**src/rtl/nibble_serial_add_ctrl.sv**
```systemverilog
// ============================================================================
// Module      : nibble_serial_add_ctrl
// Description : Serial adder sequencer. A single 4-bit carry-lookahead slice
//               is reused over WIDTH/4 clocks, least significant nibble first,
//               with a carry register chaining the slices. A valid/ready
//               command port starts an operation and a valid/ready result
//               port hands the sum and carry-out to the consumer.
//               Optional build macro NIBBLE_ADD_SUB_EN adds a 'sub' input
//               that turns the operation into a - b (co=1 means no borrow).
// Revision    : 1.0 - initial release
// ============================================================================
`default_nettype none

module nibble_serial_add_ctrl #(
  parameter int WIDTH = 16
) (
  input  logic             clk,
  input  logic             rst,
  input  logic             start_valid,
  output logic             start_ready,
  input  logic [WIDTH-1:0] a,
  input  logic [WIDTH-1:0] b,
  input  logic             ci,
`ifdef NIBBLE_ADD_SUB_EN
  input  logic             sub,
`endif
  output logic             done_valid,
  input  logic             done_ready,
  output logic [WIDTH-1:0] sum,
  output logic             co,
  output logic             busy
);

  localparam int NIBBLES = WIDTH / 4;
  localparam int IDX_W   = (NIBBLES > 1) ? $clog2(NIBBLES) : 1;
  localparam logic [IDX_W-1:0] LAST_IDX = IDX_W'(NIBBLES - 1);

  generate
    if ((WIDTH % 4) != 0 || WIDTH < 4) begin : g_width_check
      $error("nibble_serial_add_ctrl: WIDTH must be a multiple of 4 and >= 4");
    end
  endgenerate

  typedef enum logic [1:0] {
    IDLE = 2'd0,
    RUN  = 2'd1,
    DONE = 2'd2
  } state_t;

  state_t           state, state_next;
  logic [WIDTH-1:0] op_a;
  logic [WIDTH-1:0] op_b;
  logic             carry;
  logic [IDX_W-1:0] idx;
  logic             accept;
  logic             do_sub;

  logic [3:0]       nib_a, nib_b, p, g, slice_sum;
  logic [4:0]       c;

`ifdef NIBBLE_ADD_SUB_EN
  assign do_sub = sub;
`else
  assign do_sub = 1'b0;
`endif

  assign accept = (state == IDLE) && start_valid;

  // State register; reset aborts any operation in flight.
  always_ff @(posedge clk or posedge rst) begin
    if (rst) state <= IDLE;
    else     state <= state_next;
  end

  // Next-state and handshake outputs.
  always_comb begin
    state_next  = state;
    start_ready = 1'b0;
    done_valid  = 1'b0;
    busy        = 1'b0;
    case (state)
      IDLE: begin
        start_ready = 1'b1;
        if (start_valid) state_next = RUN;
      end
      RUN: begin
        busy = 1'b1;
        if (idx == LAST_IDX) state_next = DONE;
      end
      DONE: begin
        done_valid = 1'b1;
        if (done_ready) state_next = IDLE;
      end
      default: state_next = IDLE;
    endcase
  end

  // One 4-bit lookahead slice on the current nibble, carries fully expanded.
  always_comb begin
    nib_a = op_a[{idx, 2'b00} +: 4];
    nib_b = op_b[{idx, 2'b00} +: 4];
    p     = nib_a ^ nib_b;
    g     = nib_a & nib_b;
    c[0]  = carry;
    c[1]  = g[0] | (p[0] & carry);
    c[2]  = g[1] | (p[1] & g[0]) | (p[1] & p[0] & carry);
    c[3]  = g[2] | (p[2] & g[1]) | (p[2] & p[1] & g[0])
          | (p[2] & p[1] & p[0] & carry);
    c[4]  = g[3] | (p[3] & g[2]) | (p[3] & p[2] & g[1])
          | (p[3] & p[2] & p[1] & g[0]) | (p[3] & p[2] & p[1] & p[0] & carry);
    slice_sum = p ^ c[3:0];
  end

  // Datapath: latch operands on accept, then fold in one nibble per RUN cycle.
  // Subtraction is a + ~b + 1, so the inversion and forced carry happen here.
  always_ff @(posedge clk or posedge rst) begin
    if (rst) begin
      op_a  <= '0;
      op_b  <= '0;
      carry <= 1'b0;
      idx   <= '0;
      sum   <= '0;
      co    <= 1'b0;
    end else if (accept) begin
      op_a  <= a;
      op_b  <= do_sub ? ~b : b;
      carry <= do_sub ? 1'b1 : ci;
      idx   <= '0;
    end else if (state == RUN) begin
      sum[{idx, 2'b00} +: 4] <= slice_sum;
      carry <= c[4];
      idx   <= idx + 1'b1;
      if (idx == LAST_IDX) co <= c[4];
    end
  end

endmodule

`default_nettype wire

```
**config.mk**
```make
export PLATFORM = asap7
export DESIGN_NAME = nibble_serial_add_ctrl
export DESIGN_NICKNAME = d
export VERILOG_FILES = /design/src/rtl/nibble_serial_add_ctrl.sv
export SDC_FILE = /design/constraint.sdc
export NUM_CORES = 1
export LEC_CHECK = 0
export ABC_AREA = 1
export BUFFER_PORTS_ARGS = -buffer_cell BUFx3_ASAP7_75t_R
export CAP_MARGIN = 30
export CORE_ASPECT_RATIO = 0.9
export CORE_MARGIN = 1.2
export CORE_UTILIZATION = 51
export CORNER = BC
export DETAILED_ROUTE_END_ITERATION = 8
export PLACE_DENSITY = 0.78
export SKIP_CTS_REPAIR_TIMING = 1
export SLEW_MARGIN = 15
export SYNTH_ARGS = -nofsm -noshare
export SYNTH_HDL_FRONTEND = slang
export SYNTH_SLANG_ARGS = --single-unit
export TNS_END_PERCENT = 5
```
**constraint.sdc**
```tcl
# times in ps, capacitances in fF
create_clock -name clk -period 285 [get_ports clk]
set_clock_uncertainty 5 [all_clocks]
set_input_delay 14.25 -clock clk [delete_from_list [all_inputs] [get_ports clk]]
set_output_delay 14.25 -clock clk [all_outputs]
set_load 0.5 [all_outputs]
```
==> results.sh, run 1 <==
export IMPL_yosysUniqueCellTypes=28
export IMPL_violations="negative hold slack"
export IMPL_powerDensity_mw_per_mm2=33600
export IMPL_cts_htree_levels=2
export IMPL_p_leak_nw=28.6
export IMPL_max_cap_violations=0
export IMPL_p_switching_mw=0.832
export IMPL_ys_seq_elements=54
export IMPL_synthTopCellsByArea="DFFASRHQNx1, NOR2x1, AO21x1"
export IMPL_insertion_delay_ps=45
export IMPL_area_growth_pct=40.6
export IMPL_async_flop_share_pct=100
export IMPL_syn_area_per_cell_um2=0.140
export IMPL_vias_per_cell=5.65
export IMPL_synth_top_cell_by_area="DFFASRHQNx1"
export IMPL_r2r_start="idx[0]$_DFFE_PP0P_"
export IMPL_clockPowerShare_pct=6.3
export IMPL_yosysSeqAreaShare_pct=48.9
export IMPL_hpwl_um=572
export IMPL_fin_crit_sh_pct=96.5
export IMPL_synth_simple_gate_area_share_pct=20.9
export IMPL_yosysMostFrequentCell="INVx1"
export IMPL_reg2reg_slack_ps=10
export IMPL_cts_tree="done"
export IMPL_dieArea_um2=131
export IMPL_grt_m4_usage_pct=2.89
export IMPL_required_ps=310
export IMPL_m3_usage_pct=12.7
export IMPL_layout_nets=555
export IMPL_dr_pass1_iters=4
export IMPL_yosys_area_top_type_share_pct=48.9
export IMPL_max_freq_mhz=3640
export IMPL_place_area_um2=50.6
export IMPL_die_h_um=11.0
export IMPL_gr_total_overflow=0
export IMPL_grt_setup_unrepaired="false"
export IMPL_port_buffers=56
export IMPL_seq_power_share_pct=29.5
export IMPL_grt_pass1_wl_mm=1.21
export IMPL_grtUsagem2_pct=16.5
export IMPL_setup_violations=0
export IMPL_cts_buffers=5
export IMPL_reg2reg_to="sum[5]$_DFFE_PP0P_"
export IMPL_synth_xor_area_share_pct=1.57
export IMPL_worstPathArrival_ps=300
export IMPL_fillCellCount=409
export IMPL_yosysWarnings=1
export IMPL_clkSinkCount=54
export IMPL_crit_type="flip-flop to flip-flop"
export IMPL_status="complete, but fails checks"
export IMPL_clk_pin_slew_ps=34
export IMPL_syn_inst=298
export IMPL_layout_drive_gt1_share_pct=39.8
export IMPL_comb_power_share_pct=64.2
export IMPL_worstRegToRegCells=10
export IMPL_drtAntennaViolNets=0
export IMPL_die_x_um=11.9
export IMPL_stdcell_count=579
export IMPL_synth_commonest_cells="INVx1, DFFASRHQNx1, NOR2x1"
export IMPL_clk_path_buf_depth=2
export IMPL_gr_usage_all_layers_pct=6.96
export IMPL_routed_via_count=3272
export IMPL_synth_comb_area_leader="simple AND/OR/NAND/NOR gates"
export IMPL_holdPathStages=3
export IMPL_start_util_pct=52.6
export IMPL_crit_fanout=5
export IMPL_num_rows=31
export IMPL_hold_ws_ps=-21.9
export IMPL_design_core_area_um2=79.5
export IMPL_grt_pass1_vias=2622
export IMPL_slew_headroom_pct=60.9
export IMPL_pin_count=57
export IMPL_hold_path_startpoint="done_ready"
export IMPL_period_needed_ps=275
export IMPL_dp_cells=467
export IMPL_drt_drc_violations_left=0
export IMPL_grt_max_degree=55
export IMPL_routedWlPerCell_um=1.46
export IMPL_busiest_layer="M2"
export IMPL_synth_compound_area_share_pct=18.5
export IMPL_worst_hold_path_endpoint="state[1]$_DFFE_PP0P_"
export IMPL_diodes=0
export IMPL_cts_root_buffer="BUFx2"
export IMPL_irDropWorstVdd_uv=10100
export IMPL_place_congestion=0.555
export IMPL_routed_wl_um=848
export IMPL_design_area_um2=58.9
export IMPL_hold_violations=25
export IMPL_synth_ff_type="DFFASRHQNx1"
export IMPL_final_max_slew_viol_count=0
export IMPL_drt_iter0_drc=91
export IMPL_worstMarginPinSlew_ps=125
export IMPL_worst_setup_path_end_kind="flip-flop"
export IMPL_hold_path_class="input port to flip-flop"
export IMPL_power_internal_mw=1.14
export IMPL_switching_share_pct=42.1
export IMPL_synth_area_um2=41.9
export IMPL_synthAdderAreaFrac_pct=0.975
export IMPL_cp_start_kind="flip-flop"
==> logic make-up after synthesis <==
kind of cell | after synthesis
compound gates | 75
other cells | 1
flops | 54
simple gates | 93
buf+inv | 69
xor+xnor | 4
fa+ha+maj | 2
==> worst max-delay path, cell delays in order, from the launching register on <==
cell	delay, ps
DFFASRHQNx1	58
BUFx3	26
NOR2x2	10
AO22x1	20
AOI221x1	15
FAx1	28
INVx1	20
FAx1	30
BUFx3	19
AND3x1	18
AO21x1	12
==> through the flow <==
step	setup slack, ps	TNS [ps]	utilization, %	power [mW]
floorplan	7.60	0	-	1.52
global placement	6.17	0	63.6	1.70
detailed placement	-0.155	-0.155	63.6	1.71
CTS	-6.97	-25.4	64.4	1.84
global route	3.04	0	74.0	2.05
finish	10.1	0	74.0	1.98
==> state kept, by name (all words and copies together), names as in the netlist <==
name   cells
co         1
carry      1
op_a      16
sum       16
op_b      16
idx        2
state      2
==> final cells by class <==
cell class | instances | area (um^2) | share of cell area (%)
tie cells | 54 | 2.36 | 4.01
well taps | 62 | 1.81 | 3.07
clock inverters | 2 | 0.160 | 0.272
flip-flops and latches | 54 | 20.5 | 34.8
inverters | 58 | 2.65 | 4.51
multi-input cells | 174 | 17.6 | 29.8
repair buffers | 169 | 13.4 | 22.8
clock buffers | 6 | 0.437 | 0.743
==> routing by layer <==
metal | part of all wire [%] | vias to the layer above | wire length (um)
M5 | 3.1 | 0 | 26
M3 | 52 | 175 | 445
M2 | 35 | 1772 | 294
M1 | - | 1295 | -
M6 | 0 | 0 | 0
M4 | 9.6 | 30 | 81
M7 | 0 | - | 0
==> worst max-delay path by stage <==
stage / slack, ps / startpoint / endpoint / depth (start not counted)
final: 10 / idx[0]$_DFFE_PP0P_ / sum[5]$_DFFE_PP0P_ / 10
after global routing: 3 / idx[0]$_DFFE_PP0P_ / sum[13]$_DFFE_PP0P_ / 10
after CTS: -7 / idx[1]$_DFFE_PP0P_ / sum[13]$_DFFE_PP0P_ / 10
after detailed placement: -0.2 / idx[1]$_DFFE_PP0P_ / sum[13]$_DFFE_PP0P_ / 10
after global placement: 6 / idx[1]$_DFFE_PP0P_ / sum[1]$_DFFE_PP0P_ / 10
after floorplan: 8 / idx[0]$_DFFE_PP0P_ / sum[13]$_DFFE_PP0P_ / 10
==> cell usage in the layout (no fill, tap or decap), types with 2 or more instances in the layout <==
master,Yosys,final
AND2x4,2,2
NAND3x1,2,2
NAND2x1,13,13
BUFx2,8,108
AOI221x1,2,2
BUFx6f,2,2
TIEHIx1,1,54
DFFASRHQNx1,54,54
AOI22x1,3,3
BUFx3,0,65
NOR2x1,47,47
OAI21x1,5,5
XOR2x2,2,2
FAx1,2,2
AND2x2,6,6
INVx1,55,55
INVx3,1,2
AOI21x1,18,18
AND3x1,10,9
AO21x1,44,44
OR2x2,7,7
NOR2x2,6,6
AO22x1,2,2
==> power by group through the flow <==
stage / Clock [mW] / Sequential [mW] / Combinational, mW
final: 0.125 / 0.582 / 1.27
after global routing: 0.134 / 0.590 / 1.33
after CTS: 0.127 / 0.587 / 1.12
after detailed placement: 0 / 0.596 / 1.12
after global placement: 0 / 0.594 / 1.11
after floorplan: 0 / 0.579 / 0.942
Power figures use the tool's default switching activity.
==> run 2, diff against run 1 <==
--- a/config.mk
+++ b/config.mk
@@ -8,12 +8,13 @@
 export ABC_AREA = 1
 export BUFFER_PORTS_ARGS = -buffer_cell BUFx3_ASAP7_75t_R
 export CAP_MARGIN = 30
-export CORE_ASPECT_RATIO = 0.9
+export CORE_ASPECT_RATIO = 2
 export CORE_MARGIN = 1.2
 export CORE_UTILIZATION = 51
 export CORNER = BC
 export DETAILED_ROUTE_END_ITERATION = 8
 export PLACE_DENSITY = 0.78
+export SETUP_SLACK_MARGIN = 10.0
 export SKIP_CTS_REPAIR_TIMING = 1
 export SLEW_MARGIN = 15
 export SYNTH_ARGS = -nofsm -noshare
==> constraint.sdc (replaced) <==
# times in ps, capacitances in fF
create_clock -name clk -period 285 [get_ports clk]
set_clock_uncertainty 5 [all_clocks]
set_input_delay 14.25 -clock clk [delete_from_list [all_inputs] [get_ports clk]]
set_output_delay 14.25 -clock clk [all_outputs]
set_load 10 [all_outputs]
==> results.sh, run 2 (same netlist as run 1, synthesis figures left out) <==
export IMPL_gr_total_overflow=0
export IMPL_drtAntennaViolNets=0
export IMPL_powerDensity_mw_per_mm2=37000
export IMPL_hold_violations=19
export IMPL_area_growth_pct=44.3
export IMPL_diodes=0
export IMPL_worstPathArrival_ps=294
export IMPL_grt_pass1_vias=2670
export IMPL_final_common_cell="BUFx2"
export IMPL_pin_count=57
export IMPL_design_core_area_um2=78.5
export IMPL_worst_setup_path_end_kind="flip-flop"
export IMPL_place_congestion=0.518
export IMPL_period_needed_ps=267
export IMPL_status="complete, but fails checks"
export IMPL_grt_max_degree=55
export IMPL_cts_root_buffer="BUFx4"
export IMPL_hpwl_um=595
export IMPL_violations="negative hold slack"
export IMPL_gr_usage_all_layers_pct=6.93
export IMPL_layout_nets=556
export IMPL_num_rows=46
export IMPL_hold_path_class="input port to flip-flop"
export IMPL_worstMarginPinSlew_ps=128
export IMPL_largestRegisters="op_a: 16 flops, op_b: 16 flops, sum: 16 flops"
export IMPL_dp_cells=495
export IMPL_drt_iter0_drc=50
export IMPL_drt_drc_violations_left=0
export IMPL_start_util_pct=53.3
export IMPL_cp_start_kind="flip-flop"
export IMPL_final_core_util_pct=77.0
export IMPL_grt_pass1_wl_mm=1.18
export IMPL_stdcell_count=610
export IMPL_final_cell_mix="BUFx2, BUFx3, INVx1"
export IMPL_hold_ws_ps=-20.7
export IMPL_routedWlPerCell_um=1.38
export IMPL_p_leak_nw=29.4
export IMPL_slew_headroom_pct=60.0
export IMPL_die_h_um=15.2
export IMPL_irDropWorstVdd_uv=8610
export IMPL_insertion_delay_ps=44
export IMPL_post_place_ws_ps=-3.13
export IMPL_cts_buffers=5
export IMPL_final_max_slew_viol_count=0
export IMPL_cts_tree="done"
export IMPL_die_x_um=8.81
export IMPL_max_cap_violations=0
export IMPL_dieArea_um2=134
export IMPL_clk_path_buf_depth=2
export IMPL_crit_fanout=7
export IMPL_vias_per_cell=5.28
export IMPL_fillCellCount=386
export IMPL_layout_drive_gt1_share_pct=40.0
export IMPL_routed_wl_um=842
export IMPL_port_buffers=56
export IMPL_fin_crit_sh_pct=93.8
export IMPL_routed_via_count=3221
export IMPL_crit_type="flip-flop to flip-flop"
export IMPL_max_freq_mhz=3740
export IMPL_grt_setup_unrepaired="false"
export IMPL_clkSinkCount=54
export IMPL_cts_htree_levels=2
export IMPL_clk_pin_slew_ps=20
export IMPL_timing_final_ws_setup_ps=17.6
export IMPL_required_ps=311
export IMPL_dr_pass1_iters=4
export IMPL_setup_violations=0
-- run 2: cell types whose count changed in the layout (fill, tap and decap cells not counted), sizes merged --
| cell | before | now |
|---|---|---|
| INV | 60 | 58 |
| BUF | 175 | 178 |
-- run 2: worst max-delay path, stage by stage (launching register included) --
cell,delay [ps]
DFFASRHQNx1,44
BUFx6f,18
INVx3,9
NOR2x2,14
AO22x1,24
AOI221x1,16
FAx1,20
INVx1,20
FAx1,34
BUFx3,19
AND3x1,18
AO21x1,12
-- run 2: final timing paths --
path | start | end | slack (ps) | cells past startpoint
hold / removal | done_ready | state[1]$_DFFE_PP0P_ | -21 | 3
setup reg to reg | idx[0]$_DFFE_PP0P_ | sum[13]$_DFFE_PP0P_ | 18 | 11
hold reg to reg | sum[10]$_DFFE_PP0P_ | sum[10]$_DFFE_PP0P_ | 43 | 3
setup / recovery | idx[0]$_DFFE_PP0P_ | sum[13]$_DFFE_PP0P_ | 18 | 11
min in group asynchronous | rst | op_b[8]$_DFFE_PP0P_ | -7 | 3
max in group asynchronous | rst | carry$_DFFE_PP0P_ | 248 | 3
-- run 2: metrics by stage --
step / setup TNS (ps) / instance area (um^2) / power (mW)
finish: 0 / 60.4 / 2.24
global route: 0 / 60.4 / 2.31
CTS: -24.1 / 52.4 / 2.07
detailed placement: -11.1 / 51.4 / 1.90
global placement: 0 / 51.4 / 1.89
floorplan: 0 / 44.2 / 1.70
-- run 2: area by class of cell --
cell class / count / area (um^2) / area share [%]
Clock buffer: 8 / 0.991 / 1.64
Timing Repair Buffer: 170 / 13.7 / 22.6
Sequential cell: 54 / 20.5 / 33.9
Tap cell: 92 / 2.68 / 4.44
Inverter: 58 / 2.65 / 4.39
Multi-Input combinational cell: 174 / 17.6 / 29.1
Tie cell: 54 / 2.36 / 3.91
-- run 2: layer usage --
metal	wire, um	vias to the layer above	part of all wire [%]	track usage (%)
M1	-	1298	-	-
M5	41	0	4.9	3.00
M6	0	0	0	0
M4	52	35	6.2	2.27
M7	0	-	0	0
M3	498	131	59	16.4
M2	250	1757	30	11.7
-- run 2: report_power, final --
| part | switching (mW) | leakage [nW] | total (mW) | internal (mW) |
|---|---|---|---|---|
| clock network | 0.0857 | 0.805 | 0.172 | 0.0861 |
| logic | 0.842 | 22.3 | 1.49 | 0.644 |
| registers | 0.0892 | 6.23 | 0.579 | 0.490 |
==> run 3, diff against run 2 <==
--- a/config.mk
+++ b/config.mk
@@ -10,10 +10,10 @@
 export CAP_MARGIN = 30
 export CORE_ASPECT_RATIO = 2
 export CORE_MARGIN = 1.2
-export CORE_UTILIZATION = 51
+export CORE_UTILIZATION = 57
 export CORNER = BC
 export DETAILED_ROUTE_END_ITERATION = 8
-export PLACE_DENSITY = 0.78
+export PLACE_DENSITY = 0.82
 export SETUP_SLACK_MARGIN = 10.0
 export SKIP_CTS_REPAIR_TIMING = 1
 export SLEW_MARGIN = 15
==> constraint.sdc (replaced) <==
# times in ps, capacitances in fF
create_clock -name clk -period 280 [get_ports clk]
set_clock_uncertainty 5 [all_clocks]
set_input_delay 14 -clock clk [delete_from_list [all_inputs] [get_ports clk]]
set_output_delay 14 -clock clk [all_outputs]
set_load 10 [all_outputs]
==> results.sh, run 3 (same netlist as run 1, synthesis figures left out) <==
export IMPL_crit_chain="BUFx6f, INVx5, NOR2x2, AO22x2, AOI221x1, FAx1, INVx1, FAx1, BUFx3, AND3x1, AO21x1"
export IMPL_routedWlPerCell_um=1.52
export IMPL_period_needed_ps=279
export IMPL_layout_nets=564
export IMPL_largestRegisters="op_a: 16 flops, op_b: 16 flops, sum: 16 flops"
export IMPL_dieArea_um2=123
export IMPL_crit_buf_inv=4
export IMPL_fillCellCount=254
export IMPL_place_area_um2=51.5
export IMPL_grt_setup_unrepaired="true"
export IMPL_clkSinkCount=54
export IMPL_hold_path_class="input port to asynchronous set/reset pin"
export IMPL_cts_root_buffer="BUFx4"
export IMPL_die_h_um=14.5
export IMPL_stdcell_count=614
export IMPL_drt_drc_violations_left=0
export IMPL_diodes=0
export IMPL_hold_violations=22
export IMPL_drtAntennaViolNets=0
export IMPL_required_ps=306
export IMPL_status="complete, but fails checks"
export IMPL_setup_violations=0
export IMPL_die_x_um=8.46
export IMPL_start_util_pct=58.8
export IMPL_irDropWorstVdd_uv=9060
export IMPL_crit_fanout=7
export IMPL_cpPeakStageDelay_ps=49
export IMPL_clk_pin_slew_ps=22
export IMPL_fin_crit_sh_pct=99.6
export IMPL_grt_max_degree=55
export IMPL_pin_count=57
export IMPL_seqCellArea_um2=20.5
export IMPL_dr_wl_m3_um=554
export IMPL_cts_buffers=5
export IMPL_max_freq_mhz=3590
export IMPL_routed_via_count=3383
export IMPL_grt_pass1_wl_mm=1.17
export IMPL_final_common_cell="BUFx2"
export IMPL_finalPower_mw=2.31
export IMPL_insertion_delay_ps=45
export IMPL_cts_htree_levels=2
export IMPL_post_place_ws_ps=-3.71
export IMPL_grt_pass1_vias=2674
export IMPL_final_max_slew_viol_count=0
export IMPL_hold_ws_ps=-8.69
export IMPL_place_congestion=0.513
export IMPL_slowest_stage="DFFASRHQNx1"
export IMPL_vias_per_cell=5.51
export IMPL_multi_input_area_um2=17.6
export IMPL_design_area_um2=61.0
export IMPL_port_buffers=56
export IMPL_violations="negative hold slack"
export IMPL_dr_pass1_iters=4
export IMPL_area_growth_pct=45.7
export IMPL_worstMarginPinSlew_ps=130
export IMPL_finalSetupTns_ps=0
export IMPL_drt_iter0_drc=37
export IMPL_final_core_util_pct=85.6
export IMPL_worstPathArrival_ps=305
export IMPL_clk_path_buf_depth=2
export IMPL_max_cap_violations=0
export IMPL_num_rows=44
export IMPL_cts_tree="done"
export IMPL_gr_total_overflow=0
export IMPL_cp_top_family="buffers and inverters"
export IMPL_slew_headroom_pct=59.4
export IMPL_crit_top_cell="FAx1"
export IMPL_final_cell_mix="BUFx2, BUFx3, INVx1"
export IMPL_powerDensity_mw_per_mm2=37900
export IMPL_hpwl_um=589
export IMPL_gr_usage_all_layers_pct=7.58
export IMPL_design_core_area_um2=71.2
export IMPL_layout_drive_gt1_share_pct=41.3
export IMPL_drt_m2_wl_um=265
export IMPL_cp_start_kind="flip-flop"
export IMPL_p_leak_nw=29.9
export IMPL_crit_type="flip-flop to flip-flop"
export IMPL_wl_m4_um=67
export IMPL_routed_wl_um=931
export IMPL_dp_cells=492
export IMPL_worst_setup_path_end_kind="flip-flop"
export IMPL_timing_final_ws_setup_ps=1.13
[run 3: report_power, final]
group          switching, mW  internal [mW]
clock network         0.0918         0.0855
logic                  0.868          0.670
registers             0.0945          0.499
total                   1.05           1.25
[run 3: worst paths after layout]
kind                       cells after the start               start              endpoint  slack [ps]
max                                           11  idx[0]$_DFFE_PP0P_    sum[9]$_DFFE_PP0P_           1
min                                            3                 rst   op_b[8]$_DFFE_PP0P_          -9
max reg2reg                                   11  idx[0]$_DFFE_PP0P_    sum[9]$_DFFE_PP0P_           1
min reg2reg                                    2  sum[1]$_DFFE_PP0P_    sum[1]$_DFFE_PP0P_          43
max in group asynchronous                      3                 rst   op_a[4]$_DFFE_PP0P_         244
min in group clk                               5          done_ready  state[1]$_DFFE_PP0P_           1
[run 3: routing by layer]
| layer | GRT usage [%] | vias up | part of all wire, % |
|---|---|---|---|
| M4 | 2.33 | 45 | 7.2 |
| M6 | 0 | 0 | 0 |
| M3 | 17.2 | 176 | 60 |
| M5 | 3.97 | 0 | 4.6 |
| M1 | - | 1313 | - |
| M7 | 0 | - | 0 |
| M2 | 13.2 | 1849 | 28 |
[run 3: worst min-delay path, delay by kind of cell]
family,cells,cell delay [ps]
buffers and inverters,3,55
[run 3: final cells by class]
class / instances / area share, %
flip-flops and latches: 54 / 33.6
multi-input cells: 174 / 28.9
repair buffers: 178 / 23.4
inverters: 58 / 4.40
well taps: 88 / 4.21
tie cells: 54 / 3.87
clock buffers: 7 / 1.51
clock inverters: 1 / 0.143
